$ cat src/rtl/psr_pkg.sv
// Shared flag layout and condition-code encodings for the processor status register.
package psr_pkg;

   localparam int unsigned FLAG_W = 4;

   localparam int unsigned FLAG_N = 3;
   localparam int unsigned FLAG_Z = 2;
   localparam int unsigned FLAG_C = 1;
   localparam int unsigned FLAG_V = 0;

   localparam logic [3:0] COND_EQ = 4'h0;
   localparam logic [3:0] COND_NE = 4'h1;
   localparam logic [3:0] COND_CS = 4'h2;
   localparam logic [3:0] COND_CC = 4'h3;
   localparam logic [3:0] COND_MI = 4'h4;
   localparam logic [3:0] COND_PL = 4'h5;
   localparam logic [3:0] COND_VS = 4'h6;
   localparam logic [3:0] COND_VC = 4'h7;
   localparam logic [3:0] COND_HI = 4'h8;
   localparam logic [3:0] COND_LS = 4'h9;
   localparam logic [3:0] COND_GE = 4'hA;
   localparam logic [3:0] COND_LT = 4'hB;
   localparam logic [3:0] COND_GT = 4'hC;
   localparam logic [3:0] COND_LE = 4'hD;
   localparam logic [3:0] COND_AL = 4'hE;
   localparam logic [3:0] COND_NV = 4'hF;

   typedef logic [FLAG_W-1:0] flags_t;

endpackage

$ cat src/rtl/psr_cond_eval.sv
// Combinational condition-code evaluator; also reused by the branch unit.
module psr_cond_eval
   import psr_pkg::*;
(
   input  logic [3:0]        cond,
   input  logic [FLAG_W-1:0] flags,
   output logic              cond_true
);

   logic n, z, c, v;

   assign n = flags[FLAG_N];
   assign z = flags[FLAG_Z];
   assign c = flags[FLAG_C];
   assign v = flags[FLAG_V];

   always_comb begin
      cond_true = 1'b0;
      case (cond)
         COND_EQ: cond_true = z;
         COND_NE: cond_true = ~z;
         COND_CS: cond_true = c;
         COND_CC: cond_true = ~c;
         COND_MI: cond_true = n;
         COND_PL: cond_true = ~n;
         COND_VS: cond_true = v;
         COND_VC: cond_true = ~v;
         COND_HI: cond_true = c & ~z;
         COND_LS: cond_true = ~c | z;
         COND_GE: cond_true = (n == v);
         COND_LT: cond_true = (n != v);
         COND_GT: cond_true = ~z & (n == v);
         COND_LE: cond_true = z | (n != v);
         COND_AL: cond_true = 1'b1;
         default: cond_true = 1'b0;
      endcase
   end

endmodule

$ cat src/rtl/psr_unit.sv
// Processor status register: ALU flag capture, software load, save/restore stack, condition evaluation.
module psr_unit
   import psr_pkg::*;
#(
   parameter int unsigned WORD_SIZE   = 32,
   parameter int unsigned STACK_DEPTH = 4
) (
   input  logic                                 clk,
   input  logic                                 reset_n,
   input  logic [WORD_SIZE-1:0]                 alu_result,
   input  logic                                 alu_c,
   input  logic                                 alu_v,
   input  logic                                 psr_write,
   input  logic                                 psr_load,
   input  logic [FLAG_W-1:0]                    psr_load_data,
   input  logic                                 push,
   input  logic                                 pop,
   input  logic [3:0]                           cond,
   output logic                                 cond_true,
   output logic [FLAG_W-1:0]                    flags,
   output logic [$clog2(STACK_DEPTH+1)-1:0]     depth,
   output logic                                 stack_full,
   output logic                                 stack_empty,
   output logic                                 err_overflow,
   output logic                                 err_underflow,
   input  logic                                 err_clear
);

   localparam int unsigned DEPTH_W = $clog2(STACK_DEPTH + 1);
   localparam int unsigned IDX_W   = $clog2(STACK_DEPTH);

   flags_t               flags_q, flags_d;
   logic [DEPTH_W-1:0]   depth_q, depth_d;
   logic                 ovf_q, ovf_d;
   logic                 unf_q, unf_d;
   flags_t               stack_q [STACK_DEPTH];

   logic                 wr_en;
   logic [IDX_W-1:0]     wr_idx;
   logic [IDX_W-1:0]     top_idx;
   logic [IDX_W-1:0]     push_idx;
   flags_t               alu_flags;

   assign stack_full  = (depth_q == DEPTH_W'(STACK_DEPTH));
   assign stack_empty = (depth_q == '0);
   assign top_idx     = IDX_W'(depth_q - DEPTH_W'(1));
   assign push_idx    = IDX_W'(depth_q);

   always_comb begin
      alu_flags         = '0;
      alu_flags[FLAG_N] = alu_result[WORD_SIZE-1];
      alu_flags[FLAG_Z] = (alu_result == '0);
      alu_flags[FLAG_C] = alu_c;
      alu_flags[FLAG_V] = alu_v;
   end

   // Next-state: a valid pop (or swap) overrides load, which overrides the ALU write.
   always_comb begin
      flags_d = flags_q;
      depth_d = depth_q;
      ovf_d   = ovf_q;
      unf_d   = unf_q;
      wr_en   = 1'b0;
      wr_idx  = push_idx;

      if (err_clear) begin
         ovf_d = 1'b0;
         unf_d = 1'b0;
      end

      if (psr_load)
         flags_d = psr_load_data;
      else if (psr_write)
         flags_d = alu_flags;

      if (push && pop && !stack_empty) begin
         flags_d = stack_q[top_idx];
         wr_en   = 1'b1;
         wr_idx  = top_idx;
      end else if (push) begin
         if (stack_full) begin
            ovf_d = 1'b1;
         end else begin
            wr_en   = 1'b1;
            depth_d = depth_q + DEPTH_W'(1);
         end
      end else if (pop) begin
         if (stack_empty) begin
            unf_d = 1'b1;
         end else begin
            flags_d = stack_q[top_idx];
            depth_d = depth_q - DEPTH_W'(1);
         end
      end
   end

   always_ff @(posedge clk or negedge reset_n) begin
      if (!reset_n) begin
         flags_q <= '0;
         depth_q <= '0;
         ovf_q   <= 1'b0;
         unf_q   <= 1'b0;
         for (int i = 0; i < int'(STACK_DEPTH); i++)
            stack_q[i] <= '0;
      end else begin
         flags_q <= flags_d;
         depth_q <= depth_d;
         ovf_q   <= ovf_d;
         unf_q   <= unf_d;
         if (wr_en)
            stack_q[wr_idx] <= flags_q;
      end
   end

   assign flags         = flags_q;
   assign depth         = depth_q;
   assign err_overflow  = ovf_q;
   assign err_underflow = unf_q;

   psr_cond_eval u_cond_eval (
      .cond      (cond),
      .flags     (flags_q),
      .cond_true (cond_true)
   );

endmodule

$ cat config.mk
export PLATFORM = asap7
export DESIGN_NAME = psr_unit
export DESIGN_NICKNAME = d
export VERILOG_FILES = /design/src/rtl/psr_pkg.sv /design/src/rtl/psr_cond_eval.sv /design/src/rtl/psr_unit.sv
export SDC_FILE = /design/constraint.sdc
export NUM_CORES = 1
export LEC_CHECK = 0
export BUFFER_PORTS_ARGS = -buffer_cell BUFx4_ASAP7_75t_R
export CAP_MARGIN = 30
export CORE_MARGIN = 1
export CORE_UTILIZATION = 53
export CORNER = WC
export CTS_CLUSTER_DIAMETER = 20
export DETAILED_ROUTE_END_ITERATION = 8
export HOLD_SLACK_MARGIN = 2.0
export PLACE_DENSITY_LB_ADDON = 0.3
export SYNTH_ARGS = -nofsm -noshare
export SYNTH_HDL_FRONTEND = slang
export SYNTH_HIERARCHICAL = 1
export SYNTH_MINIMUM_KEEP_SIZE = 0
export SYNTH_SLANG_ARGS = --single-unit
$ cat constraint.sdc
# times in ps, capacitances in fF
create_clock -name clk -period 554 [get_ports clk]
set_input_delay 83.1 -clock clk [delete_from_list [all_inputs] [get_ports clk]]
set_output_delay 83.1 -clock clk [all_outputs]
set_load 2 [all_outputs]
-- Word level (Yosys, flattened, before mapping)
Cells that the tools add are included.
- $add $sub $neg: 2
- order comparisons: 3
- equality and inequality tests: 19
- mux-type cells: 30
- bitwise operators: 11
- reductions and logical operators: 9
- operators by type and width (kind ; count):
    two-way mux 4 bit ; 9
    logical NOT 32 bit ; 1
    equality test 4 bit (second input constant) ; 7
    bitwise mux 16 bit ; 1
    equality test 4 x 3 -> 1 bit (second input constant) ; 4
    case mux 1 bit (15 select lines) ; 1
    two-way mux 1 bit ; 12
    two-way mux 3 bit ; 4
    binary-select mux 4 bit (select 2 bit) ; 1
    demux 4 bit (select 2 bit) ; 1
    equality test 4 x 2 -> 1 bit (second input constant) ; 2
    >= comparator 3 bit (second input constant) ; 2
    NOT 2 -> 3 bit ; 2
    NOT 1 bit ; 5
    equality test 4 x 1 -> 1 bit (second input constant) ; 1
    logical NOT 4 bit ; 1
    != test 2 bit (second input constant) ; 2
    AND reduction 4 bit ; 1
    adder 3 x 1 -> 3 bit (second input constant) ; 1
    equality test 3 bit (second input constant) ; 1
    logical AND 1 bit ; 3
    logical NOT 3 bit ; 1
    < comparator 3 x 1 -> 1 bit (second input constant) ; 1
    subtractor 3 x 1 -> 3 bit (second input constant) ; 1
    7 further kinds ; 9
- register bits after elaboration: 25

-- Logic depth before layout (Yosys ltp)
- depth after elaboration: 10
- gate-level depth with buffers: 6
- gate-level depth less buffers: 5

-- Cells and area by module
The synthesis kept the hierarchy.
- modules (own cells, without submodules) (module ; times used ; cells each ; area each (µm²) ; seq. area each (µm²)):
    psr_unit ; 1 ; 168 ; 23.445 ; 9.477
    psr_cond_eval ; 1 ; 29 ; 2.945 ; 0.000

-- Worst setup path before layout
OpenSTA, ideal clock, no wires.
- kind: flip-flop to output port
- start: register flags_q[0], in the netlist flags[0]
- end: output cond_true
- arrival: 366.2 ps
- data required time: 470.9 ps
- path slack: 104.7 ps
- stages on the path, launching flop included: 6
- buffers on the path: 0
- path through: DFFASRHQNx1 -> INVx1 -> XOR2x2 -> OR4x1 -> NAND3x1 -> AND4x2
- word-level cells in the longest chain between the ends: 3
- elaborated cells on any way between the ends: 6
- ends and longest elaborated chain (element ; RTL line ; text):
    start, declared ; psr_unit.sv:32 ; flags_t flags_q, flags_d;
    start signal, assigned ; psr_unit.sv:106 ; flags_q <= flags_d;
    != test 1 bit or equality test 1 bit (tied branches) ; n/a ;
    OR 1 bit or bitwise AND 1 bit (tied branches) ; psr_cond_eval.sv:33, psr_cond_eval.sv:32 ;
    case mux 1 bit (15 select lines) * ; psr_cond_eval.sv:19 ; case (cond)
    end, declared ; psr_unit.sv:19 ; output logic cond_true,
Every way passes the cells marked *; elsewhere a longest branch is shown, timed or not.

-- Worst setup path in the final report
- start: register flags_q[3], in the netlist flags[3]
- end: output cond_true
The elaborated chain is that of the path after synthesis.

==> flow_metrics.env <==
export IMPL_min_period_over_period_pct=97.1
export IMPL_period_needed_ps=538
export IMPL_hpwl_um=471
export IMPL_achievable_frequency_ghz=1.86
export IMPL_grt_pass1_vias=2127
export IMPL_placed_cell_area_um2=34.5
export IMPL_synth_cell_types=32
export IMPL_place_inst=324
export IMPL_clockBufferDepth=2
export IMPL_setup_tns_ps=0
export IMPL_regToRegSetupSlack_ps=108
export IMPL_numCtsBuffers=3
export IMPL_final_layout_size_suffix_gt1_share_pct=44.5
export IMPL_relSlewSlack_pct=45.1
export IMPL_drt_iter0_markers=73
export IMPL_start_kind="flop"
export IMPL_die_area_um2=82.0
export IMPL_yosys_most_used_dff="DFFASRHQNx1"
export IMPL_critPathMaxFanout=6
export IMPL_area_growth_pct=33.1
export IMPL_grt_max_degree=26
export IMPL_h_tree_depth=1
export IMPL_portBuffers=60
export IMPL_p_leak_nw=346
export IMPL_synth_area_leaders="DFFASRHQNx1, NAND2x1, OA21x2"
export IMPL_cts_clk_slew_worst_paths_ps=69
export IMPL_worstReg2RegEnd="stack_q[1]"
export IMPL_core_area_um2=47.4
export IMPL_worst_slack_ps=16.3
export IMPL_start_util_pct=55.7
export IMPL_fp_dieW_um=9.06
export IMPL_vias_per_cell=6.69
export IMPL_slew_viol_final=0
export IMPL_grt_pass1_wl_um=909
export IMPL_placementRows=25
export IMPL_postLayoutCellArea_um2=35.1
export IMPL_crit_path_end_kind="output pin"
export IMPL_synth_commonest_cells="DFFASRHQNx1, INVx1, NAND2x1"
export IMPL_skew_ps=11.1
export IMPL_cp_arrival_ps=455
export IMPL_n_antenna_cell=0
export IMPL_status="completed"
export IMPL_irDropWorstVdd_mv=1.88
export IMPL_worst_r2r_cell_count=4
export IMPL_hold_violations=0
export IMPL_grt_usage_pct=8.92
export IMPL_critical_path_endpoint="cond_true"
export IMPL_fin_nets=331
export IMPL_crit_type="reg -> out"
export IMPL_clk_latency_ps=77
export IMPL_yosysWarningCount=33
export IMPL_post_synth_top_count_cell="DFFASRHQNx1"
export IMPL_drc=0
export IMPL_synthCells=197
export IMPL_syn_cell_area_um2=26.4
export IMPL_ys_ff_latch=25
export IMPL_maxCapViolCount=0
export IMPL_syn_mean_instance_area_um2=0.134
export IMPL_instances_no_fill=331
export IMPL_drt_pass1_iter_count=6
export IMPL_crit_start="flags[3]"
export IMPL_holdCritPathClass="in -> async"
export IMPL_cts_tree="done"
export IMPL_pwr_density_cell_nw_per_um2=7350
export IMPL_synthArstFlopShare_pct=100
export IMPL_finalSetupViolations=0
export IMPL_gp_congestion=0.526
export IMPL_tightest_slew_ps=176
export IMPL_required_ps=471
export IMPL_timing_rr_start="depth[0]"
export IMPL_ant_nets=0
export IMPL_hold_buffers=0
export IMPL_synth_top_cell_by_area="DFFASRHQNx1"
export IMPL_ys_seq_area_share_pct=35.9
export IMPL_place_ws_ps=68.3
export IMPL_wl_um=583
export IMPL_cts_sinks=25
export IMPL_root_buffer="BUFx2"
export IMPL_die_height_um=9.06
export IMPL_finalPower_mw=0.258
export IMPL_rsz0062_at_grt="no"
export IMPL_vias=2214
export IMPL_wire_per_inst_um=1.76
export IMPL_ios=61
export IMPL_grt_overflow_total=0
export IMPL_yosysTopAreaCellShare_pct=35.9
-- registers in the layout, indices dropped and copies added, names as in the netlist --
name / count
depth: 3
err_overflow: 1
err_underflow: 1
flags: 4
stack_q: 16
-- layer usage --
| metal | wire [um] | GRT usage [%] |
|---|---|---|
| M7 | 0 | 0 |
| M6 | 0 | 0 |
| M5 | 67 | 5.74 |
| M4 | 65 | 2.38 |
| M3 | 272 | 17.4 |
| M2 | 177 | 18.3 |
-- kinds of logic after synthesis --
group	synth area share, %
DFF	35.9
AOI/OAI and AO/OA	28.8
buffers and inverters	7.24
other	0.166
and+or+nand+nor	26.0
xor gates and xnor gates	1.82
-- layout by cell type, fill, tap and decap left out, types with 3 or more instances in the layout --
cell,instances
AO211x2,4
OR5x1,3
BUFx4,60
INVx2,4
AOI21x1,12
AND2x2,11
OA211x2,8
OA21x2,16
NAND2x1,20
BUFx2,9
OR4x1,8
AND3x1,8
TIEHIx1,25
OA222x2,3
NAND3x1,3
OR3x1,11
AO21x1,9
INVx1,21
DFFASRHQNx1,25
-- worst max-delay path, cell delays in order (launching register included) --
cell	delay [ps]
DFFASRHQNx1	110
INVx2	35
XOR2x2	51
OR4x1	68
NAND3x1	27
AND4x2	52
BUFx4	37
-- how the worst min path moves through the flow --
stage,start,end,slack (ps),depth (start not counted)
2_1_floorplan,reset_n,depth[0],55,0
3_3_place_gp,stack_q[13],stack_q[13],83,1
3_5_place_dp,stack_q[12],stack_q[12],85,1
4_1_cts,reset_n,err_overflow,8,1
5_1_grt,reset_n,err_overflow,3,1
6_report,reset_n,err_overflow,3,1
-- power breakdown --
group	switching (mW)	total, mW	internal [mW]	leakage, nW
registers	0.0182	0.0881	0.0699	63.8
clock network	0.0123	0.0227	0.0103	7.07
logic	0.0689	0.148	0.0783	275
total	0.0994	0.258	0.159	346
-- through the flow --
| step | hold WS, ps | utilization, % |
|---|---|---|
| finish | 3.47 | 74.1 |
| global route | 2.71 | 74.1 |
| CTS | 7.73 | 74.1 |
| detailed placement | 84.7 | 72.7 |
| global placement | 83.4 | 72.7 |
| floorplan | 54.9 | - |
-- cell type report --
| class | count | area, um2 |
|---|---|---|
| multi-input combinational | 136 | 15.0 |
| tie | 25 | 1.09 |
| tap | 50 | 1.46 |
| clock buffer | 4 | 0.423 |
| sequential | 25 | 9.48 |
| timing repair buffer | 66 | 6.56 |
| fill | 259 | 12.3 |
| inverter | 25 | 1.15 |
-- repair_timing --
action / 4_1_cts / 5_1_grt
pin swaps: 0 / 0
setup buffers: 3 / 0
endpoints found under the setup margin: 1 / 1
gates resized for setup: 1 / 1
No activity file was read; power rests on OpenSTA's default activity.
